File: src/rtl/nco_sel_sequencer.sv
// -----------------------------------------------------------------------------
// nco_sel_sequencer
//
// Waveform-select sequencer sitting in front of the NCO. Select requests come
// in over a valid/ready handshake and wait in a small circular FIFO. The head
// entry is applied to o_signal_out only when no hold is in progress. Every
// change of o_signal_out is followed by a hold of HOLD_CYCLES-1 cycles, so two
// consecutive changes are always at least HOLD_CYCLES edges apart. A queued
// select equal to the current output is dropped without starting a hold.
//
// Ports
//   i_clk          system clock, everything on posedge
//   i_reset        synchronous active-high reset
//   i_req_valid    request present
//   o_req_ready    request accepted at the next edge if i_req_valid is high
//   i_req_sel      requested waveform select
//   i_flush        empties the request queue at the next edge
//   o_signal_out   registered select driven to the NCO
//   o_sel_update   one-cycle pulse in the first cycle of a new o_signal_out
//   o_hold_active  high while a select change is being held
//   o_fifo_count   number of queued requests
//
// FSM states
//   state   | meaning
//   ST_IDLE | no hold running, head of queue may be applied
//   ST_HOLD | o_signal_out frozen, r_hold_cnt counting down to 1
// -----------------------------------------------------------------------------
module nco_sel_sequencer #(
  parameter int SELECT_WIDTH = 3,
  parameter int HOLD_CYCLES  = 32,
  parameter int FIFO_DEPTH   = 4
) (
  input  logic                             i_clk,
  input  logic                             i_reset,
  input  logic                             i_req_valid,
  output logic                             o_req_ready,
  input  logic [SELECT_WIDTH-1:0]          i_req_sel,
  input  logic                             i_flush,
  output logic [SELECT_WIDTH-1:0]          o_signal_out,
  output logic                             o_sel_update,
  output logic                             o_hold_active,
  output logic [$clog2(FIFO_DEPTH+1)-1:0]  o_fifo_count
);

  localparam int CW = $clog2(FIFO_DEPTH + 1);
  localparam int PW = $clog2(FIFO_DEPTH);
  localparam int HW = $clog2(HOLD_CYCLES);

  typedef enum logic {
    ST_IDLE = 1'b0,
    ST_HOLD = 1'b1
  } state_t;

  state_t                  r_state;
  logic [SELECT_WIDTH-1:0] r_mem [FIFO_DEPTH];
  logic [PW-1:0]           r_wr_ptr;
  logic [PW-1:0]           r_rd_ptr;
  logic [CW-1:0]           r_count;
  logic [HW-1:0]           r_hold_cnt;
  logic [SELECT_WIDTH-1:0] r_signal_out;
  logic                    r_sel_update;
  logic                    r_hold_active;

  logic                    w_push;
  logic                    w_pop;
  logic [SELECT_WIDTH-1:0] w_head;

  // Ready is based only on the current count, so a full queue refuses a
  // request even in a cycle where the head is being popped.
  assign o_req_ready = !i_reset && !i_flush && (r_count < CW'(FIFO_DEPTH));
  assign w_push      = i_req_valid && o_req_ready;
  // A flush wins over the pop scheduled for the same edge.
  assign w_pop       = (r_state == ST_IDLE) && (r_hold_cnt == '0) &&
                       (r_count != '0) && !i_flush;
  assign w_head      = r_mem[r_rd_ptr];

  // Storage needs no reset: entries are only read behind the count.
  always_ff @(posedge i_clk) begin
    if (w_push) begin
      r_mem[r_wr_ptr] <= i_req_sel;
    end
  end

  always_ff @(posedge i_clk) begin
    if (i_reset) begin
      r_wr_ptr <= '0;
      r_rd_ptr <= '0;
      r_count  <= '0;
    end else if (i_flush) begin
      r_wr_ptr <= '0;
      r_rd_ptr <= '0;
      r_count  <= '0;
    end else begin
      if (w_push) begin
        r_wr_ptr <= r_wr_ptr + PW'(1);
      end
      if (w_pop) begin
        r_rd_ptr <= r_rd_ptr + PW'(1);
      end
      case ({w_push, w_pop})
        2'b10:   r_count <= r_count + CW'(1);
        2'b01:   r_count <= r_count - CW'(1);
        default: r_count <= r_count;
      endcase
    end
  end

  always_ff @(posedge i_clk) begin
    if (i_reset) begin
      r_state       <= ST_IDLE;
      r_hold_cnt    <= '0;
      r_signal_out  <= '0;
      r_sel_update  <= 1'b0;
      r_hold_active <= 1'b0;
    end else begin
      r_sel_update <= 1'b0;
      case (r_state)
        ST_IDLE: begin
          // A popped head equal to the current output is simply consumed.
          if (w_pop && (w_head != r_signal_out)) begin
            r_signal_out  <= w_head;
            r_sel_update  <= 1'b1;
            r_hold_cnt    <= HW'(HOLD_CYCLES - 1);
            r_hold_active <= 1'b1;
            r_state       <= ST_HOLD;
          end
        end
        ST_HOLD: begin
          if (r_hold_cnt == HW'(1)) begin
            r_hold_cnt    <= '0;
            r_hold_active <= 1'b0;
            r_state       <= ST_IDLE;
          end else begin
            r_hold_cnt <= r_hold_cnt - HW'(1);
          end
        end
        default: begin
          r_state <= ST_IDLE;
        end
      endcase
    end
  end

  assign o_signal_out  = r_signal_out;
  assign o_sel_update  = r_sel_update;
  assign o_hold_active = r_hold_active;
  assign o_fifo_count  = r_count;

endmodule
File: config.mk
export PLATFORM = ihp-sg13g2
export DESIGN_NAME = nco_sel_sequencer
export DESIGN_NICKNAME = d
export VERILOG_FILES = /design/src/rtl/nco_sel_sequencer.sv
export SDC_FILE = /design/constraint.sdc
export NUM_CORES = 1
export LEC_CHECK = 0
export BUFFER_PORTS_ARGS = -buffer_cell sg13g2_buf_2
export CAP_MARGIN = 10
export CORE_MARGIN = 17
export CORE_UTILIZATION = 46
export CTS_CLUSTER_DIAMETER = 150
export CTS_CLUSTER_SIZE = 6
export DETAILED_ROUTE_END_ITERATION = 10
export PLACE_DENSITY = 0.67
export SETUP_SLACK_MARGIN = 0.1
export SYNTH_ARGS = -nofsm -noshare
export SYNTH_HDL_FRONTEND = slang
export SYNTH_SLANG_ARGS = --single-unit
File: constraint.sdc
create_clock -name i_clk -period 1.25 [get_ports i_clk]
set_input_delay 0.125 -clock i_clk [delete_from_list [all_inputs] [get_ports i_clk]]
set_output_delay 0.125 -clock i_clk [all_outputs]
set_load 0.01 [all_outputs]
==> metrics.txt, run 1 <==
outcome complete, but fails checks; violated checks negative setup slack; Slew Limit Fails 0; f_max about 0.80 GHz; Metal4 wire length 176 um; Yosys top cell area share 0.570; well tap count 0; Arrival @ worst endpoint between 1 and 1.5 ns; Pwr Density ~600 nW/um2; Primary FF master, synth dfrbpq_1; worst vdd ir 0.00273 V; largest cells by area after synthesis dfrbpq_1 57%, mux2_1 9.9%, mux4_1 4.2%; Hold WS 0.122 ns; CTS tree built; Worst Hold Class primary input to flip-flop; Slew headroom 0.911; WL Metal3 2000 um; Metal4 usage 0.00232; CTS Buffer Depth 2; vias in the first global route 1,142; Detailed Place HPWL approximately 3100 um; Final WS setup -0.00565 ns; LEAKAGE 145 nW; most used routing layer Metal2; max-fanout violation count 0; root buffer cell buf_4; Top Ports 16; Nets 213; die area 12,400 um2; unrepaired setup endpoints after global routing yes; Yosys reg bits 32; CTS clk-pin slew, worst paths 0.04 ns; Starting Density 0.499; Metal2 WL 2270 um; Area growth syn-to-layout 26.1%; Die X-Extent 111 um; Post-Place Setup Slack 0.00612 ns; max-cap violations 0; Metal3 usage 0.0847; Post-Syn Area ~2800 um2; crit path buf inv count 1; GPL Wtd Cong slightly below 0.5; crit path launch type flip-flop; Pre-antenna DRT Iters 4; clock sink count 32; first-pass GRT wire length 7020 um; vias per inst around 5.7; Worst-Skew Late Latency 0.22 ns; CP cell instances mux4_1, xor2_1, buf_1, nor4_1, nor4_2, mux2_1; final setup violation count 1; number of CTS-inserted buffers 9; critical path class flip-flop to flip-flop; Worst setup EP type flip-flop; pin count of the biggest net entering global routing 9; Critical Path RT 1.35 ns; post-DR wirelength/cell 21.8 um; Synth area leader dfrbpq_1; CP max stage delay 0.26 ns; Hold Vio Cnt, Final 0; gr usage total 0.0535; Rows 19; share of cells above drive strength 1 0.230; crit-path max FO 3; Tcrit/Tclk final 1.00; total number of vias 1,153; core area 5520 um2; Yosys warnings 1; # diodes 0; Worst Tran Pin Value 0.224 ns; Mean Syn Cell Area 21.0 um2; gate count of the mapped netlist 131; Slowest cell on crit path mux4_1; Global Route Metal2 Usage 0.133; grt ovf 0; synth unique cells 29; Final Skew 0.00438 ns; Seq/Total Area, Yosys 0.570; DRT Wirelength approximately 4400 um; drt first-iter violations 41; post-route ant nets 0; min Tclk post-route 1.26 ns; chip height around 110 um; IO buf count 15; H-tree depth 3; antenna violations before repair 0; family with the most delay on the worst path multiplexers; DRC Markers 0
synth_stat cells, types with 2 or more instances:
library cell  number
a21oi_1           10
mux4_1             3
xnor2_1            6
buf_1              2
nor2b_1            5
nand2b_1           2
nor3_1             4
mux2_1            15
xor2_1             4
a21o_1             2
and2_1             2
o21ai_1            4
dfrbpq_1          32
nand3_1            2
nor3_2             2
nand2_1            7
nor4_1             3
or4_1              2
nor2_1            13
inv_1              2
cells in the final DEF, fill, tap and decap left out, types with 2 or more instances in the layout:
cell type	n
o21ai_1	4
nand3_1	2
dfrbpq_1	29
nor3_2	5
buf_2	18
mux2_1	15
buf_4	12
nor2_1	10
nor4_1	2
nor2_2	3
xor2_1	4
a21o_1	2
mux4_1	3
a21oi_1	8
tiehi	32
nand2_1	7
nand2b_1	2
xnor2_1	6
dfrbpq_2	3
a21oi_2	2
buf_1	15
inv_1	2
nor2b_1	5
or4_1	2
path summary, 6_finish.rpt:
kind                 startpoint            end  slack (ns)  cells after the start
setup / recovery      flip-flop  r_hold_cnt[4]      -0.006                      6
hold / removal     i_req_sel[1]    r_mem[3][1]        0.12                      2
setup reg to reg      flip-flop  r_hold_cnt[4]      -0.006                      6
hold reg to reg   o_hold_active  o_hold_active        0.30                      2
routing by layer:
layer	up-vias	part of all wire
Metal1	601	-
Metal4	0	0.040
Metal3	36	0.45
Metal5	-	0
Metal2	516	0.51
area by class of cell:
class / instances / area [um2]
repair buffers: 37 / 339
fillers: 283 / 2040
multi-input cells: 91 / 1180
flip-flops and latches: 32 / 1570
tie cells: 32 / 232
clock buffers: 9 / 131
inverters: 3 / 18.1
cell families (layout without fill, tap and decap cells):
family / after synthesis / in the layout / share of synthesized area
AND/OR/NAND/NOR: 46 / 46 / 0.154
buffers and inverters: 7 / 49 / 0.0204
XOR/XNOR: 10 / 10 / 0.0527
flip-flops: 32 / 32 / 0.570
other: 1 / 32 / 0.00264
AO/OA/AOI/OAI: 17 / 17 / 0.0606
multiplexers: 18 / 18 / 0.140
worst register-to-register path: cells and delay by family, from the launching register on:
| kind | cells | stage delay (ns) |
|---|---|---|
| xor+xnor | 1 | 0.12 |
| mux | 2 | 0.40 |
| flops | 1 | 0.23 |
| simple gates | 2 | 0.30 |
| buf+inv | 1 | 0.09 |
stage by stage:
stage | total power, mW | instance area [um2] | std cells | setup TNS, ns | util
2_1_floorplan | 1.58 | 2980 | 162 | 0 | -
3_3_place_gp | 1.62 | 3120 | 179 | 0 | 0.565
3_5_place_dp | 1.62 | 3120 | 179 | 0 | 0.565
4_1_cts | 2.13 | 3370 | 200 | 0 | 0.612
5_1_grt | 2.22 | 3470 | 204 | -0.178 | 0.629
6_report | 2.13 | 3470 | 204 | -0.00565 | 0.629
power by group:
| group | total (mW) | switching (mW) | internal, mW |
|---|---|---|---|
| registers | 1.46 | 0.0210 | 1.44 |
| logic | 0.177 | 0.0854 | 0.0915 |
| clock network | 0.491 | 0.229 | 0.263 |
| total | 2.13 | 0.335 | 1.80 |
sequential cells by signal, indices dropped and copies added, names as in the netlist, named ones only:
register       flops
o_fifo_count       3
o_hold_active      1
o_sel_update       1
o_signal_out       3
r_hold_cnt         5
r_mem             12
r_rd_ptr           2
r_state            1
r_wr_ptr           2
repair_timing:
action                     CTS  global route
setup endpoints to repair   14            30
gates resized for setup      7             9
pin swaps                    3             6
setup buffers               12             4
hold buffers                 0             0
No activity file was read; power rests on OpenSTA's default activity.
==> run 2, diff against run 1 <==
--- a/config.mk
+++ b/config.mk
@@ -13,7 +13,7 @@
 export CTS_CLUSTER_SIZE = 6
 export DETAILED_ROUTE_END_ITERATION = 10
 export PLACE_DENSITY = 0.67
-export SETUP_SLACK_MARGIN = 0.1
+export SETUP_SLACK_MARGIN = 0.2
 export SYNTH_ARGS = -nofsm -noshare
 export SYNTH_HDL_FRONTEND = slang
 export SYNTH_SLANG_ARGS = --single-unit
==> metrics.txt, run 2 (synthesis results as in run 1) <==
post-route ant nets 0 (unchanged); antenna violations before repair 0 (unchanged); die area 12,400 um2 (unchanged); Die X-Extent 111 um (unchanged); Final WS setup -0.0457 ns (-0.0401 ns); hold_sp i_req_sel[2]; grt ovf 0 (unchanged); Rows 19 (unchanged); Tcrit/Tclk final 1.04 (+0.0321); GPL Wtd Cong 0.465 (-4.5%); crit path buf inv count 1 (unchanged); CP max stage delay 0.27 ns (about the same); root buffer cell buf_4; drt first-iter violations 69 (+68%); Top Ports 16 (unchanged); min Tclk post-route 1.30 ns (+0.0401 ns); clock sink count 32 (unchanged); Final Skew 0.00366 ns (-0.000722 ns); total number of vias 1,183 (+2.6%); most frequent cells in the layout 32 x tiehi, 30 x buf_1, 26 x dfrbpq_1, 20 x buf_2, 15 x mux2_1; largest reg by FF count r_mem; DRC Markers 0 (unchanged); well tap count 0 (unchanged); post-DR wirelength/cell 21.0 um (-3.7%); Worst setup EP type flip-flop; Hold Vio Cnt, Final 0 (unchanged); Slew Limit Fails 0 (unchanged); IO buf count 15 (unchanged); fin area 3680 um2 (+5.9%); Area growth syn-to-layout 33.6%; worst vdd ir 0.00266 V (-2.4%); fill cell count 270 (-4.6%); pin count of the biggest net entering global routing 9 (unchanged); gr usage total 0.0551 (+0.00167); Slew headroom 0.906 (-0.00469); crit path launch type flip-flop; CTS Buffer Depth 2 (unchanged); Pwr Density 604 nW/um2 (-1.7%); Worst Tran Pin Value 0.235 ns (+0.0118 ns); family with the most delay on the worst path simple AND/OR/NAND/NOR gates; vias in the first global route 1,198 (+4.9%); first-pass GRT wire length 7330 um (+4.4%); Worst Hold Class primary input to flip-flop; Post-CTS Hold Fix Bufs 0 (unchanged); Post-Place Setup Slack 0.0226 ns (+0.0165 ns); final std cells w/o fill 223 (+9.3%); Largest regs r_mem x12, r_hold_cnt x5; final setup violation count 7 (+6); Starting Density 0.499 (unchanged); max FFs per register 12 (unchanged); core area 5520 um2 (unchanged); max-fanout violation count 0 (unchanged); commonest non-fill, non-tap cell in the layout tiehi; Slowest cell on crit path mux4_1; outcome complete, but fails checks; max-cap violations 0 (unchanged); Arrival @ worst endpoint 1.38 ns (+0.03 ns); share of cells above drive strength 1 0.265 (+0.0342); CP cell instances mux4_1, xor2_1, nor3_2, or4_1, buf_1, a21oi_2; crit-path max FO 7 (+4); DP Area 3140 um2 (+0.70%); CTS clk-pin slew, worst paths 0.04 ns (about the same); Worst-Skew Late Latency 0.21 ns (about the same); Detailed Place HPWL 3070 um (-1.7%); H-tree depth 3 (unchanged); DRT Wirelength 4680 um (+5.2%); Critical Path RT 1.34 ns (about the same); f_max 0.772 GHz (-3.1%); # diodes 0 (unchanged); Placed Cells 180 (+0.56%); CTS tree built; chip height 111 um (unchanged); Pre-antenna DRT Iters 4 (unchanged); LEAKAGE 136 nW (-6.1%); number of CTS-inserted buffers 9 (unchanged); critical path class flip-flop to flip-flop; violated checks negative setup slack; Nets 226 (+6.1%); unrepaired setup endpoints after global routing yes; vias per inst 5.30 (-6.1%)
==> run 2: cell types whose count changed in the layout (fill, tap and decap cells not counted), sizes merged <==
| cell | previous run | this run |
|---|---|---|
| buf | 46 | 65 |
==> run 2: final cells by class <==
| class | count | area, um2 | share of cell area |
|---|---|---|---|
| Inverter | 3 | 21.8 | 0.00592 |
| Sequential cell | 32 | 1580 | 0.429 |
| Timing Repair Buffer | 50 | 470 | 0.128 |
| Clock buffer | 15 | 174 | 0.0474 |
| Multi-Input combinational cell | 91 | 1200 | 0.326 |
| Tie cell | 32 | 232 | 0.0632 |
==> run 2: worst register-to-register path: stages (launching register included) <==
cell	delay, ns
dfrbpq_2	0.23
mux4_1	0.27
xor2_1	0.16
nor3_2	0.07
or4_1	0.27
buf_1	0.11
a21oi_2	0.06
==> run 2: final timing paths <==
| check | slack [ns] | depth (start not counted) | end |
|---|---|---|---|
| worst max-delay path | -0.05 | 6 | r_hold_cnt[2] |
| worst min-delay path | 0.13 | 2 | r_mem[2][2] |
| worst max register to register | -0.05 | 6 | r_hold_cnt[2] |
| worst min register to register | 0.32 | 2 | o_hold_active |
==> run 2: metal layers <==
layer | track usage | wire length (um) | up-vias
Metal5 | 0 | 0 | -
Metal4 | 0 | 181 | 0
Metal3 | 0.0786 | 1810 | 25
Metal2 | 0.151 | 2680 | 523
Metal1 | - | - | 635
==> run 2: power by group <==
group          total [mW]  internal (mW)  switching (mW)
registers            1.46           1.44          0.0175
logic               0.203          0.103           0.101
clock network       0.556          0.317           0.239
==> run 2: what timing repair did <==
action	4_1_cts	5_1_grt
hold endpoints to repair	0	0
setup buffers	15	13
gates resized for setup	10	17
pin swaps	9	8
setup endpoints to repair	29	30
==> run 2: per-stage QoR <==
step           total power, mW  hold WS [ns]   util  TNS, ns
2_1_floorplan             1.59         0.254      -        0
3_3_place_gp              1.62         0.302  0.569        0
3_5_place_dp              1.63         0.305  0.569        0
4_1_cts                   2.20         0.115  0.635        0
5_1_grt                   2.30         0.108  0.666   -0.793
6_report                  2.22         0.128  0.666   -0.182
